$ cat config.mk
export PLATFORM = asap7
export DESIGN_NAME = dmem_ctrl
export DESIGN_NICKNAME = d
export VERILOG_FILES = /design/src/rtl/dmem_ctrl.sv
export SDC_FILE = /design/constraint.sdc
export NUM_CORES = 2
export LEC_CHECK = 0
export CAP_MARGIN = 20
export CELL_PAD_IN_SITES_DETAIL_PLACEMENT = 1
export CELL_PAD_IN_SITES_GLOBAL_PLACEMENT = 2
export CORE_MARGIN = 0.75
export CORE_UTILIZATION = 45
export CORNER = TC
export DETAILED_ROUTE_END_ITERATION = 8
export DONT_BUFFER_PORTS = 1
export GPL_TIMING_DRIVEN = 0
export PLACE_DENSITY_LB_ADDON = 0.1
export SLEW_MARGIN = 0
export SYNTH_ARGS = -nofsm -noshare
export SYNTH_HDL_FRONTEND = slang
export SYNTH_SLANG_ARGS = --single-unit
$ cat constraint.sdc
# times in ps, capacitances in fF
create_clock -name clk -period 570 [get_ports clk]
set_input_delay 114 -clock clk [delete_from_list [all_inputs] [get_ports clk]]
set_output_delay 114 -clock clk [all_outputs]
set_load 2 [all_outputs]
$ cat src/rtl/dmem_ctrl.sv
// dmem_ctrl: data-memory controller between the cpu data port and the
// on-chip data array. It adds a req/ready handshake, WAIT_STATES extra
// cycles of latency, byte-enabled writes and an error response for
// misaligned or out-of-range addresses.
//
// Ports:
//   clk          system clock, all state changes on the rising edge
//   reset        asynchronous, active-high reset
//   req          request strobe, sampled only in IDLE
//   we           1 = write, 0 = read, sampled with req
//   addr         byte address, sampled with req
//   wdata        write data, sampled with req
//   be           byte enables for writes, ignored on reads
//   rdata        read data, valid only while ready=1, holds afterwards
//   ready        one-cycle response pulse
//   err          error flag, valid only while ready=1
//   busy         high from the acceptance edge until the cycle after ready
//   stat_stalls  cycles with busy=1 and ready=0, saturating
//
// Optional feature: define DMEM_CTRL_STATS_EN to build the stall counter;
// without it stat_stalls is tied to zero.
//
// DEPTH must be a power of two and at least 2; DATA_WIDTH a multiple of 8.
module dmem_ctrl #(
  parameter int DATA_WIDTH  = 32,
  parameter int ADDR_WIDTH  = 32,
  parameter int DEPTH       = 64,
  parameter int WAIT_STATES = 2
) (
  input  logic                    clk,
  input  logic                    reset,
  input  logic                    req,
  input  logic                    we,
  input  logic [ADDR_WIDTH-1:0]   addr,
  input  logic [DATA_WIDTH-1:0]   wdata,
  input  logic [DATA_WIDTH/8-1:0] be,
  output logic [DATA_WIDTH-1:0]   rdata,
  output logic                    ready,
  output logic                    err,
  output logic                    busy,
  output logic [31:0]             stat_stalls
);

  localparam int WB    = DATA_WIDTH / 8;
  localparam int OFF_W = $clog2(WB);
  localparam int IDX_W = $clog2(DEPTH);
  localparam int LIM_W = OFF_W + IDX_W;

  localparam logic [ADDR_WIDTH-1:0] ALIGN_MASK = ADDR_WIDTH'(WB - 1);
  localparam logic [ADDR_WIDTH-1:0] ADDR_ZERO  = {ADDR_WIDTH{1'b0}};
  localparam logic [DATA_WIDTH-1:0] DATA_ZERO  = {DATA_WIDTH{1'b0}};

  typedef enum logic [1:0] {
    IDLE = 2'd0,
    WAIT = 2'd1,
    RESP = 2'd2
  } state_t;

  state_t                  state_q, state_d;
  logic [3:0]              cnt_q, cnt_d;
  logic                    we_q, we_d;
  logic [ADDR_WIDTH-1:0]   addr_q, addr_d;
  logic [DATA_WIDTH-1:0]   wdata_q, wdata_d;
  logic [WB-1:0]           be_q, be_d;
  logic [DATA_WIDTH-1:0]   rdata_q, rdata_d;
  logic                    ready_q, ready_d;
  logic                    err_q, err_d;
  logic                    busy_q, busy_d;

  // The array is deliberately not reset.
  logic [DATA_WIDTH-1:0]   mem [DEPTH];

  // Operation seen on the RESP entry edge. With no wait states that edge is
  // the acceptance edge itself, so the live inputs are used instead of the
  // latched copy.
  logic                    resp_entry_s;
  logic                    op_we_s;
  logic [ADDR_WIDTH-1:0]   op_addr_s;
  logic [DATA_WIDTH-1:0]   op_wdata_s;
  logic [WB-1:0]           op_be_s;
  logic [IDX_W-1:0]        op_idx_s;
  logic                    addr_err_s;
  logic                    mem_we_s;

  // State register plus latched request and registered outputs
  always_ff @(posedge clk or posedge reset) begin
    if (reset) begin
      state_q <= IDLE;
      cnt_q   <= 4'd0;
      we_q    <= 1'b0;
      addr_q  <= ADDR_ZERO;
      wdata_q <= DATA_ZERO;
      be_q    <= {WB{1'b0}};
      rdata_q <= DATA_ZERO;
      ready_q <= 1'b0;
      err_q   <= 1'b0;
      busy_q  <= 1'b0;
    end else begin
      state_q <= state_d;
      cnt_q   <= cnt_d;
      we_q    <= we_d;
      addr_q  <= addr_d;
      wdata_q <= wdata_d;
      be_q    <= be_d;
      rdata_q <= rdata_d;
      ready_q <= ready_d;
      err_q   <= err_d;
      busy_q  <= busy_d;
    end
  end

  // Next-state logic: acceptance, wait countdown, single-cycle response
  always_comb begin
    state_d = state_q;
    cnt_d   = cnt_q;
    we_d    = we_q;
    addr_d  = addr_q;
    wdata_d = wdata_q;
    be_d    = be_q;
    case (state_q)
      IDLE: begin
        if (req) begin
          we_d    = we;
          addr_d  = addr;
          wdata_d = wdata;
          be_d    = be;
          cnt_d   = 4'(WAIT_STATES);
          if (WAIT_STATES != 32'sd0) begin
            state_d = WAIT;
          end else begin
            state_d = RESP;
          end
        end else begin
          state_d = IDLE;
        end
      end
      WAIT: begin
        cnt_d = cnt_q - 4'd1;
        // The edge on which the count is down to 1 is the RESP entry edge.
        if (cnt_q <= 4'd1) begin
          state_d = RESP;
        end else begin
          state_d = WAIT;
        end
      end
      RESP: begin
        state_d = IDLE;
      end
      default: begin
        state_d = IDLE;
      end
    endcase
  end

  // Operand selection and address checking for the RESP entry edge
  always_comb begin
    resp_entry_s = (state_d == RESP) && (state_q != RESP);
    if (state_q == IDLE) begin
      op_we_s    = we;
      op_addr_s  = addr;
      op_wdata_s = wdata;
      op_be_s    = be;
    end else begin
      op_we_s    = we_q;
      op_addr_s  = addr_q;
      op_wdata_s = wdata_q;
      op_be_s    = be_q;
    end
    op_idx_s   = op_addr_s[LIM_W-1:OFF_W];
    // Misaligned, or any bit above the array span set.
    addr_err_s = ((op_addr_s & ALIGN_MASK) != ADDR_ZERO) ||
                 ((op_addr_s >> LIM_W) != ADDR_ZERO);
  end

  // Output logic: response data, flags and array write enable
  always_comb begin
    rdata_d  = rdata_q;
    ready_d  = 1'b0;
    err_d    = 1'b0;
    busy_d   = (state_d != IDLE);
    mem_we_s = 1'b0;
    if (resp_entry_s) begin
      ready_d = 1'b1;
      err_d   = addr_err_s;
      if (addr_err_s) begin
        rdata_d = DATA_ZERO;
      end else if (op_we_s) begin
        rdata_d  = DATA_ZERO;
        mem_we_s = 1'b1;
      end else begin
        rdata_d = mem[op_idx_s];
      end
    end else begin
      rdata_d = rdata_q;
    end
  end

  // Byte-enabled array write; blocked while reset is asserted so an
  // uncommitted write is dropped
  always_ff @(posedge clk) begin
    if (mem_we_s && !reset) begin
      for (int b = 0; b < WB; b++) begin
        if (op_be_s[b]) begin
          mem[op_idx_s][b*8 +: 8] <= op_wdata_s[b*8 +: 8];
        end
      end
    end
  end

  assign rdata = rdata_q;
  assign ready = ready_q;
  assign err   = err_q;
  assign busy  = busy_q;

`ifdef DMEM_CTRL_STATS_EN
  logic [31:0] stat_stalls_q, stat_stalls_d;

  // Stall counter next value, saturating at all-ones
  always_comb begin
    if (busy_q && !ready_q && (stat_stalls_q != 32'hFFFF_FFFF)) begin
      stat_stalls_d = stat_stalls_q + 32'd1;
    end else begin
      stat_stalls_d = stat_stalls_q;
    end
  end

  // Stall counter register, cleared only by reset
  always_ff @(posedge clk or posedge reset) begin
    if (reset) begin
      stat_stalls_q <= 32'd0;
    end else begin
      stat_stalls_q <= stat_stalls_d;
    end
  end

  assign stat_stalls = stat_stalls_q;
`else
  assign stat_stalls = 32'd0;
`endif

endmodule

$ cat asap7_excerpts/config.mk
# Excerpt of asap7/config.mk
# The design's config.mk overrides what is set with ?=.
export DONT_USE_CELLS          = *x1p*_ASAP7* *xp*_ASAP7*
export DONT_USE_CELLS          += SDF* ICG*
export PLACE_DENSITY ?= 0.60
export MIN_ROUTING_LAYER       ?= M2
export MIN_CLK_ROUTING_LAYER   ?= M4
export MAX_ROUTING_LAYER       ?= M7
$ cat asap7_excerpts/tech.lef
# Excerpt of asap7/lef/asap7_tech_1x_201209.lef
LAYER M1
  TYPE ROUTING ;
  DIRECTION VERTICAL ;
  PITCH 0.036 ;
  WIDTH 0.018 ;
END M1
LAYER M2
  TYPE ROUTING ;
  DIRECTION HORIZONTAL ;
  WIDTH 0.018 ;
  PITCH 0.045 0.036 ;
END M2
LAYER M3
  TYPE ROUTING ;
  DIRECTION VERTICAL ;
  PITCH 0.036 ;
  WIDTH 0.018 ;
END M3
LAYER M4
  TYPE ROUTING ;
  DIRECTION HORIZONTAL ;
  PITCH 0.048 ;
  WIDTH 0.024 ;
END M4
LAYER M5
  TYPE ROUTING ;
  DIRECTION VERTICAL ;
  PITCH 0.048 ;
  WIDTH 0.024 ;
END M5
LAYER M6
  TYPE ROUTING ;
  DIRECTION HORIZONTAL ;
  PITCH 0.064 ;
  WIDTH 0.032 ;
END M6
LAYER M7
  TYPE ROUTING ;
  DIRECTION VERTICAL ;
  PITCH 0.064 ;
  WIDTH 0.032 ;
  TYPE ROUTING ;
  DIRECTION VERTICAL ;
END M7
# Excerpt of asap7/lef/asap7sc7p5t_28_R_1x_220121a.lef
SITE asap7sc7p5t
  CLASS CORE ;
  SIZE 0.054 BY 0.270 ;
END asap7sc7p5t
$ cat asap7_excerpts/setRC.tcl
# Excerpt of asap7/setRC.tcl
# kohm/um and fF/um, for estimates until the routed wires are extracted.
set_layer_rc -layer M2 -resistance 4.62311E-02 -capacitance 1.84542E-01
set_layer_rc -layer M3 -resistance 3.63251E-02 -capacitance 1.53955E-01
set_layer_rc -layer M4 -resistance 2.03083E-02 -capacitance 1.89434E-01
set_layer_rc -layer M5 -resistance 1.93005E-02 -capacitance 1.71593E-01
set_layer_rc -layer M6 -resistance 1.18619E-02 -capacitance 1.76146E-01
set_layer_rc -layer M7 -resistance 1.25311E-02 -capacitance 1.47030E-01
set_wire_rc -signal -resistance 3.23151E-02 -capacitance 1.73323E-01
set_wire_rc -clock -resistance 5.13971E-02 -capacitance 1.44549E-01
$ cat asap7_excerpts/cells.lib
/* Excerpt of the cell library that the flow read, with its values unchanged. Cells: for some kinds
   of gate, the type with the most instances after synthesis. Some cells of the worst setup path
   after synthesis are included. Delay tables are given for some arcs of that path. Where several
   tables fit an arc's edges, the slowest sets its delay; tables that set no delay on this path are
   left out. All files have the units and conditions of the first. Other cells, attributes and
   tables are omitted. */
/* asap7/lib/NLDM/asap7sc7p5t_AO_RVT_TT_nldm_211120.lib.gz */
library (asap7sc7p5t_AO_RVT_TT_nldm_211120) {
  delay_model : table_lookup;
  capacitive_load_unit (1,ff);
  leakage_power_unit : "1pW";
  time_unit : "1ps";
  voltage_unit : "1V";
  input_threshold_pct_fall : 50;
  input_threshold_pct_rise : 50;
  nom_temperature : 25;
  nom_voltage : 0.7;
  output_threshold_pct_fall : 50;
  output_threshold_pct_rise : 50;
  slew_lower_threshold_pct_fall : 10;
  slew_lower_threshold_pct_rise : 10;
  slew_upper_threshold_pct_fall : 90;
  slew_upper_threshold_pct_rise : 90;
  operating_conditions (PVT_0P7V_25C) {
    process : 1;
    temperature : 25;
    voltage : 0.7;
  }
  lu_table_template (delay_template_7x7_x1) {
    variable_1 : input_net_transition;
    variable_2 : total_output_net_capacitance;
  }
  cell (AO221x2_ASAP7_75t_R) {
    area : 0.16038;
    pin (Y) {
      direction : output;
      function : "(A1 * A2) + (B1 * B2) + (C)";
      timing () {
        related_pin : "C";
        timing_sense : positive_unate;
        timing_type : combinational;
        when : "(A1 * !A2 * B1 * !B2)";
        cell_fall (delay_template_7x7_x1) {
          index_1 ("5, 10, 20, 40, 80, 160, 320");
          index_2 ("1.44, 2.88, 5.76, 11.52, 23.04, 46.08, 92.16");
          values ( \
            "35.9169, 40.0922, 46.7276, 57.7817, 77.5435, 115.364, 190.348", \
            "37.1842, 41.3602, 47.9695, 59.029, 78.79, 116.643, 191.596", \
            "39.6526, 43.8206, 50.47, 61.5362, 81.2976, 119.134, 194.113", \
            "44.5759, 48.7228, 55.3513, 66.3547, 86.1175, 123.959, 198.919", \
            "53.119, 57.4415, 64.2103, 75.4269, 95.2374, 133.112, 208.085", \
            "65.5423, 70.1064, 77.1802, 88.6279, 108.667, 146.837, 221.76", \
            "82.8297, 87.8469, 95.4042, 107.206, 127.672, 165.797, 240.987" \
          );
        }
      }
    }
    pin (A1) {
      direction : input;
      capacitance : 0.47135;
      rise_capacitance : 0.464397;
      fall_capacitance : 0.47135;
    }
    pin (A2) {
      direction : input;
      capacitance : 0.437134;
      rise_capacitance : 0.435145;
      fall_capacitance : 0.437134;
    }
    pin (B1) {
      direction : input;
      capacitance : 0.517559;
      rise_capacitance : 0.51737;
      fall_capacitance : 0.517559;
    }
    pin (B2) {
      direction : input;
      capacitance : 0.484716;
      rise_capacitance : 0.484716;
      fall_capacitance : 0.479205;
    }
    pin (C) {
      direction : input;
      capacitance : 0.481283;
      rise_capacitance : 0.474707;
      fall_capacitance : 0.481283;
    }
  }
}
/* asap7/lib/NLDM/asap7sc7p5t_INVBUF_RVT_TT_nldm_220122.lib.gz */
library (asap7sc7p5t_INVBUF_RVT_TT_nldm_211120) {
  lu_table_template (delay_template_7x7_x1) {
    variable_1 : input_net_transition;
    variable_2 : total_output_net_capacitance;
  }
  cell (BUFx12f_ASAP7_75t_R) {
    area : 0.26244;
    pin (Y) {
      direction : output;
      function : "A";
      timing () {
        related_pin : "A";
        timing_sense : positive_unate;
        timing_type : combinational;
        cell_fall (delay_template_7x7_x1) {
          index_1 ("5, 10, 20, 40, 80, 160, 320");
          index_2 ("5.76, 11.52, 23.04, 46.08, 92.16, 184.32, 368.64");
          values ( \
            "16.2531, 18.6136, 22.5512, 29.5339, 42.7988, 68.9533, 121.104", \
            "18.1214, 20.4883, 24.4453, 31.4325, 44.7167, 70.8636, 122.995", \
            "21.6225, 23.9807, 27.9103, 34.9016, 48.1752, 74.3416, 126.496", \
            "27.5888, 30.0249, 34.0631, 41.1239, 54.4568, 80.5981, 132.747", \
            "35.7581, 38.3931, 42.6129, 49.87, 63.2443, 89.4197, 141.538", \
            "46.9161, 49.8208, 54.4359, 61.9201, 75.4442, 101.596, 153.748", \
            "62.2664, 65.6266, 70.7808, 78.7848, 92.6449, 118.666, 170.649" \
          );
        }
      }
    }
    pin (A) {
      direction : input;
      capacitance : 2.34288;
      rise_capacitance : 2.34288;
      fall_capacitance : 2.34141;
    }
  }
}
/* asap7/lib/NLDM/asap7sc7p5t_OA_RVT_TT_nldm_211120.lib.gz */
library (asap7sc7p5t_OA_RVT_TT_nldm_211120) {
  cell (OA21x2_ASAP7_75t_R) {
    area : 0.10206;
    leakage_power () {
      value : 177.822;
    }
    pin (Y) {
      direction : output;
      function : "(A1 * B) + (A2 * B)";
    }
    pin (A1) {
      direction : input;
      capacitance : 0.554684;
      rise_capacitance : 0.547145;
      fall_capacitance : 0.554684;
    }
    pin (A2) {
      direction : input;
      capacitance : 0.584891;
      rise_capacitance : 0.583924;
      fall_capacitance : 0.584891;
    }
    pin (B) {
      direction : input;
      capacitance : 0.572654;
      rise_capacitance : 0.572654;
      fall_capacitance : 0.565111;
    }
  }
}
/* asap7/lib/NLDM/asap7sc7p5t_SEQ_RVT_TT_nldm_220123.lib */
library (asap7sc7p5t_SEQ_RVT_TT_nldm_220123) {
  cell (DFFHQNx1_ASAP7_75t_R) {
    area : 0.2916;
    leakage_power () {
      value : 229.737;
    }
    pin (QN) {
      direction : output;
      function : "IQN";
    }
    pin (CLK) {
      direction : input;
      capacitance : 0.474736;
      rise_capacitance : 0.474467;
      fall_capacitance : 0.474736;
    }
    pin (D) {
      direction : input;
      capacitance : 0.558822;
      rise_capacitance : 0.558822;
      fall_capacitance : 0.555706;
    }
    ff (IQN,IQNN) {
      clocked_on : "CLK";
      next_state : "!D";
    }
  }
}
/* asap7/lib/NLDM/asap7sc7p5t_SIMPLE_RVT_TT_nldm_211120.lib.gz */
library (asap7sc7p5t_SIMPLE_RVT_TT_nldm_211120) {
  lu_table_template (delay_template_7x7_x1) {
    variable_1 : input_net_transition;
    variable_2 : total_output_net_capacitance;
  }
  cell (NAND2x1_ASAP7_75t_R) {
    area : 0.08748;
    leakage_power () {
      value : 91.2355;
    }
    pin (Y) {
      direction : output;
      function : "(!A) + (!B)";
    }
    pin (A) {
      direction : input;
      capacitance : 0.990183;
      rise_capacitance : 0.990183;
      fall_capacitance : 0.953971;
    }
    pin (B) {
      direction : input;
      capacitance : 0.990331;
      rise_capacitance : 0.988843;
      fall_capacitance : 0.990331;
    }
  }
  cell (OR5x1_ASAP7_75t_R) {
    area : 0.11664;
    pin (Y) {
      direction : output;
      function : "(A) + (B) + (C) + (D) + (E)";
      timing () {
        related_pin : "E";
        timing_sense : positive_unate;
        timing_type : combinational;
        cell_fall (delay_template_7x7_x1) {
          index_1 ("5, 10, 20, 40, 80, 160, 320");
          index_2 ("0.72, 1.44, 2.88, 5.76, 11.52, 23.04, 46.08");
          values ( \
            "45.4282, 49.9858, 57.2298, 69.0952, 89.6148, 127.793, 202.651", \
            "46.5301, 51.051, 58.3369, 70.1981, 90.7104, 128.885, 203.747", \
            "48.4148, 52.9409, 60.2208, 72.0801, 92.6114, 130.787, 205.631", \
            "51.6454, 56.1852, 63.4548, 75.3126, 95.836, 134.026, 208.878", \
            "56.4926, 61.1164, 68.4875, 80.4544, 101.062, 139.182, 214.048", \
            "62.7173, 67.5539, 75.1443, 87.3886, 108.389, 146.953, 221.826", \
            "71.0968, 76.2651, 84.3625, 97.1768, 118.579, 157.382, 232.573" \
          );
        }
      }
    }
    pin (A) {
      direction : input;
      capacitance : 0.516661;
      rise_capacitance : 0.516661;
      fall_capacitance : 0.515297;
    }
    pin (B) {
      direction : input;
      capacitance : 0.469667;
      rise_capacitance : 0.458156;
      fall_capacitance : 0.469667;
    }
    pin (C) {
      direction : input;
      capacitance : 0.468006;
      rise_capacitance : 0.456165;
      fall_capacitance : 0.468006;
    }
    pin (D) {
      direction : input;
      capacitance : 0.468636;
      rise_capacitance : 0.457041;
      fall_capacitance : 0.468636;
    }
    pin (E) {
      direction : input;
      capacitance : 0.505944;
      rise_capacitance : 0.493509;
      fall_capacitance : 0.505944;
    }
  }
}
=== Cells and area after synthesis, for the excerpt's cell types ===
{| class="wikitable"
|+ Cells by type
! cell type !! number !! area (um^2)
|-
| OA21x2 || 2165 || 220.960
|-
| NAND2x1 || 2162 || 189.132
|-
| DFFHQNx1 || 2048 || 597.197
|-
| BUFx12f || 241 || 63.248
|-
| OR5x1 || 3 || 0.350
|-
| AO221x2 || 1 || 0.160
|-
| other types (34) || 3107 || 383.644
|-
| total || 9727 || 1454.690
|}

=== Worst setup path after synthesis, arc by arc ===
No wires, ideal clock.

* Path type: input to register
* Arrival at the input port: 114.0 ps

{| class="wikitable"
|+ Arc by arc
! cell type !! pins !! edge in and out !! input transition (ps) !! fanout !! output load (fF) !! arc delay (ps)
|-
| OR4x1 || D -> Y || fall -> fall || 0.0 || 1 || 0.51 || 34.4
|-
| OR5x1 || E -> Y || fall -> fall || 12.5 || 1 || 0.57 || 46.0
|-
| OA21x2 || B -> Y || fall -> fall || 15.0 || 2 || 1.03 || 19.7
|-
| AO221x2 || C -> Y || fall -> fall || 10.0 || 6 || 3.50 || 42.8
|-
| OR3x1 || A -> Y || fall -> fall || 21.7 || 1 || 1.20 || 32.5
|-
| BUFx6f || A -> Y || fall -> fall || 15.3 || 10 || 9.43 || 24.2
|-
| BUFx6f || A -> Y || fall -> fall || 15.4 || 10 || 5.53 || 21.7
|-
| OR3x1 || C -> Y || fall -> fall || 11.1 || 1 || 1.20 || 31.7
|-
| BUFx6f || A -> Y || fall -> fall || 15.7 || 7 || 8.28 || 23.6
|-
| BUFx12f || A -> Y || fall -> fall || 14.2 || 10 || 6.63 || 19.9
|-
| NAND2x1 || B -> Y || fall -> rise || 9.2 || 1 || 0.57 || 9.3
|-
| OA21x2 || B -> Y || rise -> rise || 17.1 || 1 || 0.56 || 22.3
|}

* Arrival: 442.2 ps
* Required time: 552.0 ps
* Path slack: 109.8 ps

==> key figures <==
Yosys
  • Synthesized area: between 1000 and 1500 sq um
  • Synth area leader: DFFHQNx1
  • Post-synth ARST share: under 10%
  • Cells after synthesis: 9727
  • Synth unique cells: 40
  • Yosys reg bits: between 2000 and 2500
  • Post-synthesis sequential area ratio: between 40% and 50%
  • Synth top area share: 41.1%
  • Avg Cell Area, Syn: roughly 0.15 sq um
  • Synth Warn #: 1
  • Most common flop cell mapped by yosys: DFFHQNx1
  • Area contributors post-synth: DFFHQNx1 (41%), OA21x2 (15%), NAND2x1 (13%), OAI22x1 (5.4%), BUFx12f (4.3%)

STA
  • Post-route setup slack: -19.7 ps
  • Max frequency: 1700 MHz
  • Slew Viols, Final: 0
  • Slew HR: approximately 34%
  • Setup TNS: -316 ps
  • Layout Skew: 21.1 ps
  • Fin Hold WS: 28.2 ps
  • Worst slew pin tran: 213 ps
  • Final hold vios: 0
  • Final period util: 103%
  • Finish-stage setup viols: 41
  • Fin crit period: 590 ps

Pwr
  • Maximum vdd ir drop: 0.00819 V
  • P_leak: 1.78 uW
  • Cell area power density: 11700 nW/um^2

Worst setup path
  • Slowest stage delay, CP: slightly below 90 ps
  • CP Buf/Inv Count: 5
  • CP top delay family: buffers and inverters
  • R2R Path End: rdata[14]
  • Required time of the critical path: 687 ps
  • R2r setup slk: -20 ps
  • Critical path class: reg2reg
  • CP max stage cell: BUFx2
  • WP data arrival: 706 ps
  • Reg-to-Reg Start: ready
  • Crit Path Max Fanout: 10
  • Critical path cell sequence: BUFx6f, NAND2x2, BUFx6f, BUFx12f, NAND2x1, AO22x2, BUFx2, BUFx2, OA22x2, AO31x2, AND4x1, AND4x1, OAI22x1
  • CP endpoint kind: flip-flop
  • Reg2Reg Depth: 13
  • Crit start category: flip-flop

Clocking
  • CTS H-tree depth: 3
  • Clk slew on worst S/H paths: 18 ps
  • Clk buf depth: 4
  • Clock Latency Late Sink: 142 ps
  • CTS root buffer: BUFx16f
  • Num CTS Buffers: 124
  • Clock sink count: 2157
  • CTS tree: built

Detailed routing
  • Routed len/inst: around 6.3 um
  • Via density: 10.4
  • DR top layer: M7
  • Routed wire length: roughly 70000 um
  • M2 WL: roughly 23000 um
  • DR WL M4: around 12000 um
  • Starting DRC count in detailed routing: 2758
  • Vias: 114000
  • Post-route DRC: 0
  • Routed M3 length: 30700 um
  • ANT nets after route: 0
  • DR pass1 iterations: 8

Die
  • Row count: 210
  • Core Region: 3220 sq um
  • Initial Util: ~45%
  • Die Y: 58.4 um
  • I/O pin count: 139
  • Die area: ~3400 sq um
  • Die X: between 50 and 60 um

Final layout
  • Multi-input gate area: 661 sq um
  • Area grow syn2layout: 7.71%
  • Final Instance Count excl. Fillers: 10900
  • Ratio of cells with drive above 1 in the final layout: 41.2%
  • Register area: 639 sq um
  • Fillcell total: 18800
  • Diode count: 0
  • Layout Nets: 10300

Place
  • DP Cell Count: 10500
  • RePlAce Congestion: between 0.6 and 0.7
  • IO buf count: 0
  • Hpwl dp: 46400 um

GRT
  • Largest net degree at the start of global routing: 40
  • Total GRT Usage: 23.1%
  • Total gr overflow: 0
  • Global-route wire length before repair: 85200 um
  • Vias in the first global route: 90300

Hold path
  • Min-Delay Endpoint: addr_q[1]
  • Worst hold path type: in2reg
  • HP Start: addr[1]
  • Worst hold path depth: 4

Status
  • Violated checks: setup timing
  • Outcome: finished, violations left

Job
  • Max cap viols: 0
-- worst max-delay path by stage --
stage	start	endpoint	cells past startpoint
final	ready	rdata[14]	13
after global routing	state_q[0]	rdata[12]	13
after CTS	ready	rdata[4]	12
after detailed placement	state_q[0]	rdata[4]	11
after global placement	state_q[0]	rdata[4]	11
after floorplan	addr[30]	mem[19][5]	12
-- worst register-to-register path: cells and delay by family, from the launching register on --
kind / cells / stage delay, ps
buf+inv: 5 / 226
flops: 1 / 59
simple gates: 4 / 142
compound gates: 4 / 143
-- power breakdown --
group / switching, uW / internal, uW / leakage (uW) / total, uW
registers: 103 / 4610 / 0.454 / 4710
logic: 6350 / 2940 / 1.22 / 9290
clock network: 1760 / 2570 / 0.108 / 4320
total: 8210 / 10100 / 1.78 / 18300
-- cells by family after synthesis --
group	Yosys count	synth area share [%]
AOI/OAI and AO/OA	3421	27.5
xor gates and xnor gates	1	0.0110
buffers and inverters	1224	10.7
DFF	2157	43.9
other	2	0.00601
and+or+nand+nor	2922	17.9
-- cell usage in the layout (no fill, tap or decap), drive strengths merged, types with 4 or more instances in the layout --
| cell type | instances |
|---|---|
| OR4 | 180 |
| TIELO | 32 |
| AOI21 | 6 |
| DFFASRHQN | 109 |
| NAND2 | 2164 |
| AOI211 | 28 |
| AND3 | 65 |
| AND2 | 10 |
| OAI22 | 534 |
| AO221 | 60 |
| AO21 | 179 |
| NOR2 | 13 |
| OR2 | 69 |
| OA21 | 2165 |
| OAI21 | 6 |
| OA22 | 208 |
| AO22 | 39 |
| OR3 | 279 |
| AND4 | 133 |
| DFFHQN | 2048 |
| AND5 | 4 |
| OA222 | 85 |
| OA211 | 25 |
| AO31 | 48 |
| AOI22 | 38 |
| TIEHI | 109 |
| BUF | 1576 |
| INV | 87 |
-- state kept, by name, indices dropped and copies added, names as in the netlist --
| register | cells |
|---|---|
| rdata | 32 |
| ready | 1 |
| wdata_q | 32 |
| we_q | 1 |
| state_q | 1 |
| mem | 2048 |
| be_q | 4 |
| busy | 1 |
| err | 1 |
| cnt_q | 4 |
| addr_q | 32 |
-- per-layer routing --
layer  GRT usage [%]  up-vias
M5              7.06      104
M6             0.199        9
M4              14.2     1357
M3              44.1    11100
M7             0.137        -
M2              48.4    66900
M1                 -    34600
-- area by class of cell --
type | count | share of cell area (%)
Multi-Input combinational cell | 6344 | 42.2
Sequential cell | 2157 | 40.8
Buffer | 1173 | 9.89
Clock buffer | 187 | 4.15
Tap cell | 632 | 1.18
Timing Repair Buffer | 216 | 1.07
Tie cell | 141 | 0.394
Clock inverter | 42 | 0.279
Inverter | 48 | 0.137
-- stage by stage --
stage / utilization, % / instance area, sq um / power, uW / worst slack, ps
floorplan: - / 1460 / 10100 / 110
global placement: 45.9 / 1480 / 13500 / -74.8
detailed placement: 46.0 / 1480 / 13500 / -72.4
CTS: 48.6 / 1570 / 17800 / -1.55
global route: 48.6 / 1570 / 18200 / -0.607
finish: 48.6 / 1570 / 18300 / -19.7
-- synthesized netlist by cell type, types with 59 or more instances --
cell type,n
AND3x1,65
AND4x1,133
AO21x1,179
AO221x1,59
BUFx12f,241
BUFx2,549
BUFx3,100
BUFx6f,278
DFFASRHQNx1,109
DFFHQNx1,2048
NAND2x1,2162
OA21x2,2165
OA222x2,85
OA22x2,208
OAI22x1,534
OR2x2,69
OR3x1,279
OR4x1,180
-- what timing repair did --
| item | CTS | global route |
|---|---|---|
| endpoints found under the hold margin | 120 | 0 |
| hold buffers | 207 | 0 |
| setup buffers | 6 | 0 |
| endpoints found under the setup margin | 31 | 21 |
| cloned | 0 | 0 |
| pin swaps | 1 | 0 |
| resized for setup | 76 | 44 |
Note: power is estimated with default switching activity, not from simulation.
